==> config.mk <==
export PLATFORM = asap7
export DESIGN_NAME = counter_run_controller
export DESIGN_NICKNAME = d
export VERILOG_FILES = /design/src/rtl/counter_ctrl_pkg.sv /design/src/rtl/count_checker.sv /design/src/rtl/counter_run_controller.sv
export SDC_FILE = /design/constraint.sdc
export NUM_CORES = 1
export LEC_CHECK = 0
export ABC_AREA = 1
export BUFFER_PORTS_ARGS = -buffer_cell BUFx4_ASAP7_75t_R
export CORE_ASPECT_RATIO = 0.9
export CORE_MARGIN = 1.2
export CORE_UTILIZATION = 50
export CORNER = TC
export DETAILED_ROUTE_END_ITERATION = 8
export PLACE_DENSITY = 0.73
export SYNTH_ARGS = -nofsm -noshare
export SYNTH_HDL_FRONTEND = slang
export SYNTH_HIERARCHICAL = 1
export SYNTH_MINIMUM_KEEP_SIZE = 0
export SYNTH_SLANG_ARGS = --single-unit
==> constraint.sdc <==
# times in ps, capacitances in fF
create_clock -name clock -period 338 [get_ports clock]
set_input_delay 50.7 -clock clock [delete_from_list [all_inputs] [get_ports clock]]
set_output_delay 50.7 -clock clock [all_outputs]
set_load 5 [all_outputs]
==> src/rtl/counter_ctrl_pkg.sv <==
// Shared types and defaults for the counter run controller: FSM state
// encoding, default widths and the state classification helper.
package counter_ctrl_pkg;

    localparam int unsigned CTRL_WIDTH      = 4;
    localparam int unsigned CTRL_CLR_CYCLES = 2;

    typedef enum logic [2:0] {
        ST_IDLE  = 3'd0,
        ST_CLEAR = 3'd1,
        ST_RUN   = 3'd2,
        ST_PAUSE = 3'd3,
        ST_DONE  = 3'd4
    } state_e;

    // Q is only meaningful against the shadow count once the clear phase is over.
    function automatic logic state_checked(input state_e s);
        return (s == ST_RUN) || (s == ST_PAUSE) || (s == ST_DONE);
    endfunction

endpackage

==> src/rtl/count_checker.sv <==
// Shadow copy of the expected counter value plus a sticky mismatch flag
// comparing it against the real counter's Q.
module count_checker #(
    parameter int unsigned WIDTH = 4
) (
    input  logic             i_clk,
    input  logic             i_rst_n,
    input  logic             i_inc,
    input  logic             i_init,
    input  logic             i_check_en,
    input  logic [WIDTH-1:0] i_cnt_q,
    output logic [WIDTH-1:0] o_exp,
    output logic             o_err
);
    localparam logic [WIDTH-1:0] ONE = WIDTH'(1);

    logic [WIDTH-1:0] r_exp;
    logic             r_err;
    logic             w_mismatch;

    // Both sides are pre-edge values, so counter and shadow stay in lockstep.
    assign w_mismatch = i_check_en && (i_cnt_q != r_exp);

    // Shadow count and sticky error register.
    always_ff @(posedge i_clk or negedge i_rst_n) begin
        if (!i_rst_n) begin
            r_exp <= '0;
            r_err <= 1'b0;
        end else if (i_init) begin
            r_exp <= '0;
            r_err <= 1'b0;
        end else begin
            r_exp <= i_inc ? (r_exp + ONE) : r_exp;
            r_err <= r_err | w_mismatch;
        end
    end

    assign o_exp = r_exp;
    assign o_err = r_err;

endmodule

==> src/rtl/counter_run_controller.sv <==
// Sequences an external up-counter through clear / run / pause / done,
// issuing exactly `target` count enables and checking Q against a shadow count.
module counter_run_controller
    import counter_ctrl_pkg::*;
#(
    parameter int unsigned WIDTH      = CTRL_WIDTH,
    parameter int unsigned CLR_CYCLES = CTRL_CLR_CYCLES
) (
    input  logic             clock,
    input  logic             clear,
    input  logic             start,
    input  logic [WIDTH-1:0] target,
    input  logic             pause,
    input  logic             abort,
    input  logic [WIDTH-1:0] cnt_q,
    output logic             cnt_clear_n,
    output logic             cnt_enable,
    output logic             busy,
    output logic             done,
    output logic             err
);
    localparam int unsigned       CW       = (CLR_CYCLES > 1) ? $clog2(CLR_CYCLES) : 1;
    localparam logic [CW-1:0]     CLR_LAST = CW'(CLR_CYCLES - 1);
    localparam logic [WIDTH-1:0]  ONE      = WIDTH'(1);
    localparam logic [WIDTH-1:0]  ZERO     = '0;

    state_e           r_state;
    state_e           w_state_nxt;
    logic [CW-1:0]    r_clr_cnt;
    logic [WIDTH-1:0] r_tgt;
    logic [WIDTH-1:0] w_exp;
    logic [WIDTH-1:0] w_exp_inc;
    logic             r_cnt_clear_n;
    logic             r_cnt_enable;
    logic             r_busy;
    logic             r_done;
    logic             w_clear_n_nxt;
    logic             w_enable_nxt;
    logic             w_busy_nxt;
    logic             w_done_nxt;
    logic             w_accept;
    logic             w_check_en;
    logic             w_clr_last;
    logic             w_run_last;
    logic             w_abort_ok;

    assign w_exp_inc  = w_exp + ONE;
    assign w_clr_last = (r_clr_cnt == CLR_LAST);
    assign w_run_last = r_cnt_enable && (w_exp_inc == r_tgt);
    assign w_abort_ok = abort && (r_state != ST_IDLE);
    assign w_accept   = (w_state_nxt == ST_CLEAR) &&
                        ((r_state == ST_IDLE) || (r_state == ST_DONE));
    assign w_check_en = state_checked(r_state);

    // State, timer and registered outputs.
    always_ff @(posedge clock or negedge clear) begin
        if (!clear) begin
            r_state       <= ST_IDLE;
            r_cnt_clear_n <= 1'b0;
            r_cnt_enable  <= 1'b0;
            r_busy        <= 1'b0;
            r_done        <= 1'b0;
            r_tgt         <= '0;
            r_clr_cnt     <= '0;
        end else begin
            r_state       <= w_state_nxt;
            r_cnt_clear_n <= w_clear_n_nxt;
            r_cnt_enable  <= w_enable_nxt;
            r_busy        <= w_busy_nxt;
            r_done        <= w_done_nxt;
            r_tgt         <= w_accept ? target : r_tgt;
            r_clr_cnt     <= ((r_state == ST_CLEAR) && (w_state_nxt == ST_CLEAR)) ?
                             (r_clr_cnt + CW'(1)) : '0;
        end
    end

    // Next-state logic; abort outranks the final count, pause and start.
    always_comb begin
        w_state_nxt = r_state;
        case (r_state)
            ST_IDLE: begin
                if (start) w_state_nxt = ST_CLEAR;
                else       w_state_nxt = ST_IDLE;
            end
            ST_CLEAR: begin
                if (w_abort_ok)          w_state_nxt = ST_IDLE;
                else if (!w_clr_last)    w_state_nxt = ST_CLEAR;
                else if (r_tgt == ZERO)  w_state_nxt = ST_DONE;
                else                     w_state_nxt = ST_RUN;
            end
            ST_RUN: begin
                if (w_abort_ok)      w_state_nxt = ST_IDLE;
                else if (w_run_last) w_state_nxt = ST_DONE;
                else if (pause)      w_state_nxt = ST_PAUSE;
                else                 w_state_nxt = ST_RUN;
            end
            ST_PAUSE: begin
                if (w_abort_ok) w_state_nxt = ST_IDLE;
                else if (pause) w_state_nxt = ST_PAUSE;
                else            w_state_nxt = ST_RUN;
            end
            ST_DONE: begin
                if (w_abort_ok) w_state_nxt = ST_IDLE;
                else if (start) w_state_nxt = ST_CLEAR;
                else            w_state_nxt = ST_DONE;
            end
            default: w_state_nxt = ST_IDLE;
        endcase
    end

    // Outputs decoded from the next state so they register alongside it.
    always_comb begin
        w_clear_n_nxt = 1'b1;
        w_enable_nxt  = 1'b0;
        w_busy_nxt    = 1'b0;
        w_done_nxt    = 1'b0;
        case (w_state_nxt)
            ST_CLEAR: begin
                w_clear_n_nxt = 1'b0;
                w_busy_nxt    = 1'b1;
            end
            ST_RUN: begin
                w_enable_nxt = 1'b1;
                w_busy_nxt   = 1'b1;
            end
            ST_PAUSE: w_busy_nxt = 1'b1;
            ST_DONE:  w_done_nxt = 1'b1;
            ST_IDLE:  w_busy_nxt = 1'b0;
            default:  w_busy_nxt = 1'b0;
        endcase
    end

    count_checker #(
        .WIDTH (WIDTH)
    ) u_checker (
        .i_clk      (clock),
        .i_rst_n    (clear),
        .i_inc      (r_cnt_enable),
        .i_init     (w_accept),
        .i_check_en (w_check_en),
        .i_cnt_q    (cnt_q),
        .o_exp      (w_exp),
        .o_err      (err)
    );

    assign cnt_clear_n = r_cnt_clear_n;
    assign cnt_enable  = r_cnt_enable;
    assign busy        = r_busy;
    assign done        = r_done;

endmodule

Yosys cells after proc, flatten, opt, wreduce, memory -nomap -nowiden. Cells that the tools add are included.

Flip-flop bits (word level): 17. Input bits: 13. Output and inout bits: 5.

Add/sub/neg operators: 2. Equal/unequal tests: 10. Mux-type cells: 19. Bitwise operators: 1. Reduce and logical (&&, ||, !) cells: 13.

Operators by type and width (count): 3-bit two-way mux (8); 3-bit one-hot mux with 5 select lines (1); 3-bit by 2-bit equality test with 1-bit output (second input constant) (4); 1-bit two-way mux (8); 4-bit two-way mux (2); 3-bit by 1-bit equality test with 1-bit output (second input constant) (2); 3-bit equality test (second input constant) (2); 1-bit logical AND (5); 4-bit by 1-bit adder with 4-bit output (second input constant) (1); 4-bit equality test (1); 4-bit zero test (1); 4-bit != test (1); 3-bit zero test (1); 1-bit logical OR (3); 3-bit nonzero test (1); 3-bit OR reduction (1); 2-bit nonzero test (1); 1-bit adder (second input constant) (1); 1-bit OR (1).

Logic depth before layout (Yosys ltp). Gate-level depths: netlist (run 1).

Word-level depth: 9. Gate-level depth with buffers: 10. Depth with buffers taken out: 10.

Cells and area by module. The synthesis (run 1) kept the hierarchy.

Modules (own cells, without submodules): counter_run_controller (times used 1, cells each 74, area each 10.046 um2); count_checker (times used 1, cells each 34, area each 4.972 um2).

Worst setup path before layout (run 1). OpenSTA, ideal clock, no wires.

Path kind: flip-flop to flip-flop. Start: register u_checker.r_exp[0] (netlist: u_checker/o_exp[0]). End: register r_busy (netlist: busy). Library setup time: 22.4 ps. Data arrival time: 235.8 ps. Path slack: 79.8 ps. Stages on the path, launching flop included: 11. Path buffers: 0. Clock period less this slack: 258.2 ps. Cells stage by stage: DFFASRHQNx1 -> INVx1 -> INVx1 -> NOR2x1 -> NOR2x1 -> OAI21x1 -> NOR2x1 -> NAND2x1 -> OAI21x1 -> AND2x2 -> NAND2x1.

Longest elaborated chain between the ends: 9.

RTL lines: from (decl) (RTL line count_checker.sv:17) `logic [WIDTH-1:0] r_exp;`; from (signal assigned) (RTL line count_checker.sv:33) `r_exp <= i_inc ? (r_exp + ONE) : r_exp;`; 4-bit by 1-bit adder with 4-bit output (*) (RTL line counter_run_controller.sv:47) `assign w_exp_inc = w_exp + ONE;`; 4-bit equality test (*) (RTL line counter_run_controller.sv:49) `assign w_run_last = r_cnt_enable && (w_exp_inc == r_tgt);`; 1-bit logical AND (*) (RTL line counter_run_controller.sv:49); 3-bit two-way mux (*) (RTL line counter_run_controller.sv:93) `else if (w_run_last) w_state_nxt = ST_DONE;`; 3-bit two-way mux (*) (RTL line counter_run_controller.sv:92) `if (w_abort_ok) w_state_nxt = ST_IDLE;`; 3-bit one-hot mux with 5 select lines (*) (RTL line counter_run_controller.sv:80) `case (r_state)`; 3-bit by 1-bit equality test with 1-bit output or 3-bit by 2-bit equality test with 1-bit output (tied branches) (RTL line counter_run_controller.sv:117) `case (w_state_nxt)`; 3-bit OR reduction (no source line) (*); 1-bit two-way mux (*) (RTL line counter_run_controller.sv:117); net w_busy_nxt (RTL line counter_run_controller.sv:39) `logic w_busy_nxt;`; to (signal assigned) (RTL line counter_run_controller.sv:69) `r_busy <= w_busy_nxt;`; to (decl) (RTL line counter_run_controller.sv:35) `logic r_busy;`.

The timed path passes the listed nets; every way through them passes the cells marked *. A chain may end at the register's enable or synchronous reset.

Worst setup path in the final report (run 1).
Start: register u_checker.r_exp[0] (netlist: u_checker/o_exp[0]). End: register r_cnt_enable (netlist: cnt_enable).

Longest elaborated chain between the ends: 8.

RTL lines: 4-bit by 1-bit adder with 4-bit output (RTL line counter_run_controller.sv:47); 4-bit equality test (RTL line counter_run_controller.sv:49); 1-bit logical AND (RTL line counter_run_controller.sv:49); 3-bit two-way mux (RTL line counter_run_controller.sv:93); 3-bit two-way mux (RTL line counter_run_controller.sv:92); 3-bit one-hot mux with 5 select lines (RTL line counter_run_controller.sv:80); 3-bit by 2-bit equality test with 1-bit output (RTL line counter_run_controller.sv:117); 1-bit two-way mux (RTL line counter_run_controller.sv:117); net w_enable_nxt (RTL line counter_run_controller.sv:38) `logic w_enable_nxt;`; to (signal assigned) (RTL line counter_run_controller.sv:68) `r_cnt_enable <= w_enable_nxt;`; to (decl) (RTL line counter_run_controller.sv:34) `logic r_cnt_enable;`.

The timed path passes the listed nets, and every way through them passes these cells.

==> results.sh, run 1 <==
export IMPL_start_util=0.540
export IMPL_synth_warning_count=33
export IMPL_worst_skew_pair_latency_ps=44
export IMPL_critPathMostFrequentCell="NOR2x1_ASAP7_75t_R"
export IMPL_power_internal_mw=0.152
export IMPL_dr_total_vias=932
export IMPL_die_height_um=7.60
export IMPL_crit_slowest_cell="DFFASRHQNx1_ASAP7_75t_R"
export IMPL_post_synthesis_cell_count=108
export IMPL_slew_headroom=0.796
export IMPL_number_of_clock_sinks=16
export IMPL_crit_path_max_incr_delay_ps=81
export IMPL_area_growth_syn_to_layout_pct=23.5
export IMPL_cts_buffers=3
export IMPL_m3_length_um=108
export IMPL_comb_power_share=0.502
export IMPL_synth_ff_type="DFFASRHQNx1_ASAP7_75t_R"
export IMPL_antenna_diode_count=0
export IMPL_cts_max_path_buffers=2
export IMPL_placedCellCount=174
export IMPL_drv_slew=0
export IMPL_final_period_minus_worst_setup_slack_ps=271
export IMPL_holdCritPathClass="in2async"
export IMPL_drtAntennaViolNets=0
export IMPL_cp_buffers_inverters=2
export IMPL_fin_crit_sh=0.803
export IMPL_cts_htree_levels=1
export IMPL_endpoint_kind="flop"
export IMPL_die_area_um2=62.1
export IMPL_die_w_um=8.18
export IMPL_synthXorXnorAreaFrac=0.0641
export IMPL_critPathMaxFanout=4
export IMPL_route_layer_m2_wl_um=95
export IMPL_final_setup_viol_count=0
export IMPL_post_drt_via_cell_ratio=5.24
export IMPL_pwr_share_clk=0.137
export IMPL_crit_path_cell_trace="INVx1 -> INVx1 -> NOR2x1 -> NOR2x1 -> OAI21x1 -> NOR2x1 -> NAND2x1 -> OAI21x1 -> AND2x2 -> NOR2x2"
export IMPL_tritoncts="built"
export IMPL_grt_util_all_layers=0.0515
export IMPL_clk_pin_slew_ps=29
export IMPL_mappedNetlistArea_um2=15.0
export IMPL_cts_setup_buffers=0
export IMPL_grt_start_max_net_pins=17
export IMPL_total_grt_overflow=0
export IMPL_finalHoldViolations=0
export IMPL_final_cell_count_no_fill=178
export IMPL_final_worst_clock_skew_ps=3.23
export IMPL_net_switching_power_mw=0.117
export IMPL_drt_iter0_markers=9
export IMPL_worst_endpoint_arrival_ps=300
export IMPL_synth_compound_gate_area_share=0.146
export IMPL_routed_wire_length_per_instance_um=1.30
export IMPL_pwr_density_cell_nw_per_um2=14500
export IMPL_core_area_um2=27.8
export IMPL_critical_path_startpoint_type="flop"
export IMPL_via_count_of_the_first_global_routing_pass=941
export IMPL_yosys_area_share_adder=0
export IMPL_drt_pass1_iter_count=2
export IMPL_outcome="completed"
export IMPL_routabilityCongestion=0.484
export IMPL_cp_data_required_time_ps=366
export IMPL_synthesis_area_per_instance_um2=0.139
export IMPL_synth_seq_cells=16
export IMPL_async_reset_ff_frac=1.00
export IMPL_grt_setup_unrepaired="false"
export IMPL_setup_tns_final_ps=0
export IMPL_m4_wirelength_um=15
export IMPL_rows=18
export IMPL_netSwitchingFraction=0.434
export IMPL_synth_seq_area_share=0.404
export IMPL_drc_errors=0
export IMPL_synth_cell_types=26
export IMPL_worst_ir_drop_on_vdd_v=0.00552
export IMPL_detailed_place_hpwl_um=187
export IMPL_dr_max_layer_used="M5"
export IMPL_layout_nets=156
export IMPL_worst_path_dominant_cell_family="simple AND/OR/NAND/NOR gates"
export IMPL_postCtsResizedCells=0
export IMPL_power_frac_seq=0.360
export IMPL_cts_root_buffer="BUFx2_ASAP7_75t_R"
export IMPL_worst_slew_pin_transition_ps=65.4
export IMPL_io_buffer_count=17
export IMPL_ctsHoldBuffers=0
export IMPL_max_cap_viol_count=0
export IMPL_clock_fmax_mhz=3680
export IMPL_drt_wl_total_um=232
export IMPL_finalHoldWorstSlack_ps=4.27
export IMPL_main_combinational_cell_family_by_area_after_synthesis="simple AND/OR/NAND/NOR gates"
export IMPL_power_static_leakage_nw=13.3
export IMPL_worst_setup_path_type="reg2reg"
export IMPL_grt_pass1_wl_um=402
export IMPL_top_level_ports=18
export IMPL_synthSimpleGateAreaFrac=0.287
export IMPL_share_of_cells_above_drive_strength_1=0.338
export IMPL_most_common_layout_cells="INVx1_ASAP7_75t_R (17), BUFx4_ASAP7_75t_R (17), DFFASRHQNx1_ASAP7_75t_R (16), TIEHIx1_ASAP7_75t_R (16), NOR2x1_ASAP7_75t_R (12)"
-- power groups by stage --
stage,clock (mW),combinational [mW],sequential (mW)
2_1_floorplan,0,0.118,0.0962
3_3_place_gp,0,0.133,0.0984
3_5_place_dp,0,0.135,0.0986
4_1_cts,0.0379,0.136,0.0972
5_1_grt,0.0401,0.143,0.0988
6_report,0.0369,0.135,0.0970
-- layer usage --
metal | up-vias | GRT usage
M1 | 384 | -
M2 | 505 | 0.105
M3 | 31 | 0.0997
M4 | 12 | 0.0225
M5 | 0 | 0.0269
M6 | 0 | 0
M7 | - | 0
-- area by class of cell --
class                           count  area [µm²]
Clock buffer                        4       0.394
Tie cell                           16       0.700
Inverter                           22        1.14
Tap cell                           36        1.05
Fill cell                         164        9.27
Multi-Input combinational cell     67        7.46
Timing Repair Buffer               17        1.74
Sequential cell                    16        6.07
-- stage by stage --
step / total power [mW] / setup WS (ps) / util / area (µm²)
6_report: 0.269 / 66.6 / 0.667 / 18.5
5_1_grt: 0.281 / 53.8 / 0.667 / 18.5
4_1_cts: 0.271 / 66.5 / 0.667 / 18.5
3_5_place_dp: 0.234 / 64.0 / 0.653 / 18.2
3_3_place_gp: 0.232 / 69.1 / 0.653 / 18.2
2_1_floorplan: 0.214 / 79.8 / - / 15.6
-- registers in the layout, indices dropped and copies added (netlist names) --
name and cells:
u_checker/o_exp 4, u_checker/o_err 1, r_state 2, cnt_clear_n 1, r_clr_cnt 1, busy 1
cnt_enable 1, r_tgt 4, done 1
-- cell usage after synthesis, types with 2 or more instances --
| cell type | n | area [µm²] |
|---|---|---|
| AO21x1_ASAP7_75t_R | 8 | 0.700 |
| INVx2_ASAP7_75t_R | 3 | 0.175 |
| TIEHIx1_ASAP7_75t_R | 2 | 0.0875 |
| XNOR2x2_ASAP7_75t_R | 2 | 0.321 |
| NAND2x2_ASAP7_75t_R | 2 | 0.292 |
| AOI21x1_ASAP7_75t_R | 3 | 0.350 |
| NOR2x2_ASAP7_75t_R | 5 | 0.729 |
| NOR2x1_ASAP7_75t_R | 12 | 1.05 |
| AND2x2_ASAP7_75t_R | 3 | 0.262 |
| XOR2x2_ASAP7_75t_R | 4 | 0.642 |
| INVx1_ASAP7_75t_R | 17 | 0.744 |
| NAND2x1_ASAP7_75t_R | 9 | 0.787 |
| OAI21x1_ASAP7_75t_R | 7 | 0.816 |
| DFFASRHQNx1_ASAP7_75t_R | 16 | 6.07 |
| OA21x2_ASAP7_75t_R | 2 | 0.204 |
| OR3x1_ASAP7_75t_R | 2 | 0.175 |
| AND3x1_ASAP7_75t_R | 2 | 0.175 |
-- kinds of logic after synthesis --
group,Yosys count
xor+xnor,6
flops,16
simple gates,40
buf+inv,23
compound gates,21
other cells,2
-- final timing paths --
path	startpoint	endpoint	slack [ps]	cells past startpoint
max in group asynchronous	clear	r_clr_cnt	317	1
min	clear	u_checker/o_exp[3]	4	1
max reg2reg	u_checker/o_exp[0]	cnt_enable	67	10
max	u_checker/o_exp[0]	cnt_enable	67	10
min reg2reg	u_checker/o_err	u_checker/o_err	57	1
min in group clock	target[3]	r_tgt[3]	30	2
No activity file was read; power rests on OpenSTA's default activity.
==> run 2, diff against run 1 <==
==> constraint.sdc (replaced) <==
# times in ps, capacitances in fF
create_clock -name clock -period 260 [get_ports clock]
set_input_delay 39 -clock clock [delete_from_list [all_inputs] [get_ports clock]]
set_output_delay 39 -clock clock [all_outputs]
set_load 5 [all_outputs]
==> results.sh, run 2 (same netlist as run 1, synthesis figures left out) <==
export IMPL_outcome="completed"
export IMPL_crit_path_cell_trace="BUFx3 -> INVx8 -> XNOR2x2 -> AND2x2 -> NOR2x1 -> NAND2x1 -> OAI21x1 -> OAI21x1 -> NOR2x2"
export IMPL_die_height_um=7.60
export IMPL_grt_start_max_net_pins=17
export IMPL_crit_path_max_incr_delay_ps=61
export IMPL_cts_buffers=3
export IMPL_drt_pass1_iter_count=2
export IMPL_grt_pass1_wl_um=433
export IMPL_endpoint_kind="flop"
export IMPL_cp_data_required_time_ps=289
export IMPL_routabilityCongestion=0.505
export IMPL_cts_htree_levels=1
export IMPL_via_count_of_the_first_global_routing_pass=1014
export IMPL_io_buffer_count=17
export IMPL_rows=18
export IMPL_worst_endpoint_arrival_ps=278
export IMPL_worst_skew_pair_latency_ps=44
export IMPL_holdCritPathClass="in2async"
export IMPL_core_area_um2=27.8
export IMPL_final_cell_count_no_fill=190
export IMPL_drt_wl_total_um=252
export IMPL_area_after_detailed_placement_um2=18.8
export IMPL_placedCellCount=181
export IMPL_total_grt_overflow=0
export IMPL_dr_total_vias=1001
export IMPL_drtAntennaViolNets=0
export IMPL_post_drt_via_cell_ratio=5.27
export IMPL_design_power_total_mw=0.367
export IMPL_max_cap_viol_count=0
export IMPL_clock_fmax_mhz=4010
export IMPL_drc_errors=0
export IMPL_routed_wire_length_per_instance_um=1.33
export IMPL_grt_setup_unrepaired="false"
export IMPL_critical_path_startpoint_type="flop"
export IMPL_cts_max_path_buffers=2
export IMPL_worst_slew_pin_transition_ps=57.7
export IMPL_register_area_um2=6.07
export IMPL_layout_nets=168
export IMPL_antenna_diode_count=0
export IMPL_pre_cts_ws_ps=-1.13
export IMPL_final_cell_area_um2=19.7
export IMPL_final_worst_clock_skew_ps=3.51
export IMPL_final_period_minus_worst_setup_slack_ps=249
export IMPL_die_w_um=8.18
export IMPL_detailed_place_hpwl_um=204
export IMPL_share_of_cells_above_drive_strength_1=0.409
export IMPL_worst_ir_drop_on_vdd_v=0.00832
export IMPL_fillCellCount=162
export IMPL_drv_slew=0
export IMPL_clk_pin_slew_ps=30
export IMPL_die_area_um2=62.1
export IMPL_power_static_leakage_nw=15.7
export IMPL_start_util=0.540
export IMPL_number_of_clock_sinks=16
export IMPL_drt_iter0_markers=9
export IMPL_critPathMaxFanout=4
export IMPL_most_common_cell_after_layout_fill_and_taps_aside="BUFx4_ASAP7_75t_R"
export IMPL_top_level_ports=18
export IMPL_fin_crit_sh=0.959
export IMPL_finalHoldViolations=0
export IMPL_area_growth_syn_to_layout_pct=31.1
export IMPL_most_common_layout_cells="BUFx4_ASAP7_75t_R (17), DFFASRHQNx1_ASAP7_75t_R (16), TIEHIx1_ASAP7_75t_R (16), INVx1_ASAP7_75t_R (14), NOR2x1_ASAP7_75t_R (12)"
export IMPL_cts_root_buffer="BUFx2_ASAP7_75t_R"
export IMPL_final_setup_viol_count=0
export IMPL_grt_util_all_layers=0.0551
export IMPL_worst_setup_path_type="reg2reg"
export IMPL_multi_input_logic_area_um2=7.52
export IMPL_slew_headroom=0.820
export IMPL_worst_setup_slack_final_ps=10.7
export IMPL_pwr_density_cell_nw_per_um2=18700
export IMPL_crit_slowest_cell="DFFASRHQNx1_ASAP7_75t_R"
export IMPL_tritoncts="built"
export IMPL_critPathMostFrequentCell="OAI21x1_ASAP7_75t_R"
run 2: final cells by class:
| class | instances | share of cell area |
|---|---|---|
| inverter | 22 | 0.0600 |
| multi-input combinational | 67 | 0.382 |
| sequential | 16 | 0.308 |
| clock buffer | 4 | 0.0200 |
| tap | 36 | 0.0533 |
| tie | 16 | 0.0356 |
| timing repair buffer | 29 | 0.141 |
run 2: repair_timing:
item | in CTS | in global routing
hold buffers | 1 | 0
hold endpoints to repair | 16 | 0
gates resized for setup | 0 | 4
setup endpoints to repair | 0 | 3
setup buffers | 0 | 4
run 2: per-layer routing:
metal | routed length, µm | track usage | part of all wire
M2 | 97 | 0.113 | 0.38
M3 | 125 | 0.112 | 0.50
M4 | 18 | 0.0251 | 0.071
M5 | 10 | 0.0193 | 0.040
M6 | 0 | 0 | 0
M7 | 0 | 0 | 0
run 2: worst max-delay path: cells and delay by family (launching register included):
family          cells  cell delay [ps]
compound gates      2               40
xor+xnor            1               36
simple gates        4               60
buf+inv             2               37
flops               1               61
run 2: metrics by stage:
step	utilization	setup TNS (ps)	hold slack, ps
after floorplan	-	0	17.8
after global placement	0.675	0	46.6
after detailed placement	0.675	-1.13	46.7
after CTS	0.691	0	8.04
after global routing	0.708	0	6.97
final	0.708	0	8.37
run 2: power breakdown:
part           total, mW  internal (mW)  switching (mW)
logic              0.197         0.0892           0.107
registers          0.122         0.0970          0.0251
clock network     0.0486         0.0248          0.0239
total              0.367          0.211           0.156
run 2: path summary, 6_finish.rpt:
path	start	endpoint	slack, ps	depth (start not counted)
max	u_checker/o_exp[1]	cnt_enable	11	9
min in group clock	target[0]	r_tgt[0]	18	2
max reg2reg	u_checker/o_exp[1]	cnt_enable	11	9
min reg2reg	u_checker/o_err	u_checker/o_err	57	1
min	clear	u_checker/o_err	8	2
max in group asynchronous	clear	r_clr_cnt	235	2
==> run 3, diff against run 2 <==
--- a/config.mk
+++ b/config.mk
@@ -13,6 +13,7 @@
 export CORNER = TC
 export DETAILED_ROUTE_END_ITERATION = 8
 export PLACE_DENSITY = 0.73
+export SLEW_MARGIN = 5
 export SYNTH_ARGS = -nofsm -noshare
 export SYNTH_HDL_FRONTEND = slang
 export SYNTH_HIERARCHICAL = 1
==> constraint.sdc (replaced) <==
# times in ps, capacitances in fF
create_clock -name clock -period 290 [get_ports clock]
set_input_delay 43.5 -clock clock [delete_from_list [all_inputs] [get_ports clock]]
set_output_delay 43.5 -clock clock [all_outputs]
set_load 5 [all_outputs]
==> results.sh, run 3 (same netlist as run 1, synthesis figures left out) <==
export IMPL_outcome="completed"
export IMPL_routabilityCongestion=0.484
export IMPL_worst_setup_slack_final_ps=22.5
export IMPL_fillCellCount=164
export IMPL_cts_htree_levels=1
export IMPL_crit_path_max_incr_delay_ps=68
export IMPL_area_growth_syn_to_layout_pct=24.6
export IMPL_cts_max_path_buffers=2
export IMPL_antenna_diode_count=0
export IMPL_final_cell_area_um2=18.7
export IMPL_most_common_layout_cells="INVx1_ASAP7_75t_R (17), BUFx4_ASAP7_75t_R (17), DFFASRHQNx1_ASAP7_75t_R (16), TIEHIx1_ASAP7_75t_R (16), NOR2x1_ASAP7_75t_R (12)"
export IMPL_drt_pass1_iter_count=2
export IMPL_max_cap_viol_count=0
export IMPL_grt_util_all_layers=0.0497
export IMPL_finalHoldViolations=0
export IMPL_routed_wire_length_per_instance_um=1.28
export IMPL_setup_tns_final_ps=0
export IMPL_worst_endpoint_arrival_ps=294
export IMPL_critPathMaxFanout=3
export IMPL_drv_slew=0
export IMPL_grt_pass1_wl_um=399
export IMPL_drc_errors=0
export IMPL_drtAntennaViolNets=0
export IMPL_final_worst_clock_skew_ps=3.62
export IMPL_worst_slew_pin_transition_ps=63.5
export IMPL_critPathMostFrequentCell="NAND2x1_ASAP7_75t_R"
export IMPL_fin_crit_sh=0.922
export IMPL_io_buffer_count=17
export IMPL_worst_skew_pair_latency_ps=43
export IMPL_grt_start_max_net_pins=17
export IMPL_dr_total_vias=972
export IMPL_worst_setup_path_type="reg2reg"
export IMPL_post_drt_via_cell_ratio=5.37
export IMPL_slew_headroom=0.802
export IMPL_cts_root_buffer="BUFx2_ASAP7_75t_R"
export IMPL_share_of_cells_above_drive_strength_1=0.352
export IMPL_clk_pin_slew_ps=28
export IMPL_cp_buffers_inverters=1
export IMPL_worst_path_dominant_cell_family="simple AND/OR/NAND/NOR gates"
export IMPL_pwr_density_cell_nw_per_um2=16300
export IMPL_start_util=0.540
export IMPL_detailed_place_hpwl_um=194
export IMPL_number_of_clock_sinks=16
export IMPL_top_level_ports=18
export IMPL_tritoncts="built"
export IMPL_crit_slowest_cell="DFFASRHQNx1_ASAP7_75t_R"
export IMPL_drt_iter0_markers=25
export IMPL_final_period_minus_worst_setup_slack_ps=267
export IMPL_core_area_um2=27.8
export IMPL_final_setup_viol_count=0
export IMPL_holdCritPathClass="in2async"
export IMPL_via_count_of_the_first_global_routing_pass=987
export IMPL_crit_path_cell_trace="INVx1 -> XNOR2x2 -> OAI21x1 -> NAND2x1 -> NAND2x1 -> OAI21x1 -> AND2x2 -> NAND2x1"
export IMPL_rows=18
export IMPL_postCtsResizedCells=0
export IMPL_die_height_um=7.60
export IMPL_worst_ir_drop_on_vdd_v=0.00682
export IMPL_cts_buffers=3
export IMPL_total_grt_overflow=0
export IMPL_drt_wl_total_um=231
export IMPL_power_static_leakage_nw=13.6
export IMPL_clock_fmax_mhz=3740
export IMPL_finalHoldWorstSlack_ps=14.7
export IMPL_cp_data_required_time_ps=316
export IMPL_layout_nets=160
export IMPL_die_area_um2=62.1
export IMPL_design_power_total_mw=0.305
export IMPL_critical_path_startpoint_type="flop"
export IMPL_grt_setup_unrepaired="false"
export IMPL_area_after_detailed_placement_um2=18.4
export IMPL_die_w_um=8.18
export IMPL_pre_cts_ws_ps=21.1
export IMPL_endpoint_kind="flop"
## run 3: where the power goes
group | leakage (nW) | internal, mW | switching [mW] | total (mW)
sequential | 2.53 | 0.0871 | 0.0240 | 0.111
clock | 0.205 | 0.0108 | 0.0193 | 0.0301
combinational | 10.9 | 0.0725 | 0.0914 | 0.164
## run 3: worst paths after layout
check                                         from            endpoint  slack [ps]  depth (start not counted)
worst max-delay path            u_checker/o_exp[3]                busy          23                          8
worst min-delay path                         clear  u_checker/o_exp[0]          15                          2
worst max register to register  u_checker/o_exp[3]                busy          23                          8
worst min register to register     u_checker/o_err     u_checker/o_err          57                          1
max in group asynchronous                    clear            r_tgt[1]         258                          2
min in group clock                       target[2]            r_tgt[2]          25                          2
## run 3: worst reg2reg max path, stage delays in order, from the launching register on
cell and delay [ps]:
DFFASRHQNx1_ASAP7_75t_R 68, INVx1_ASAP7_75t_R 28, XNOR2x2_ASAP7_75t_R 47, OAI21x1_ASAP7_75t_R 20, NAND2x1_ASAP7_75t_R 13, NAND2x1_ASAP7_75t_R 19, OAI21x1_ASAP7_75t_R 16, AND2x2_ASAP7_75t_R 28
NAND2x1_ASAP7_75t_R 13
## run 3: repair_timing
item | in CTS | in global routing
setup buffers | 0 | 0
hold buffers | 1 | 0
endpoints found under the hold margin | 9 | 0
## run 3: area by class of cell
| class | instances | area, µm² | area share |
|---|---|---|---|
| clock buffer | 3 | 0.219 | 0.0117 |
| inverter | 22 | 1.14 | 0.0608 |
| multi-input combinational | 67 | 7.46 | 0.399 |
| sequential | 16 | 6.07 | 0.324 |
| tap | 36 | 1.05 | 0.0561 |
| tie | 16 | 0.700 | 0.0374 |
| timing repair buffer | 21 | 2.07 | 0.111 |
## run 3: metal layers
metal	vias to the layer above	wire length (µm)	GRT usage
M5	0	9	0.0172
M6	0	0	0
M4	10	22	0.0211
M3	49	112	0.103
M2	522	88	0.102
M7	-	0	0
M1	391	-	-
## run 3: per-stage QoR
stage | util | std cells
floorplan | - | 122
global placement | 0.662 | 177
detailed placement | 0.662 | 177
CTS | 0.672 | 181
global route | 0.672 | 181
finish | 0.672 | 181
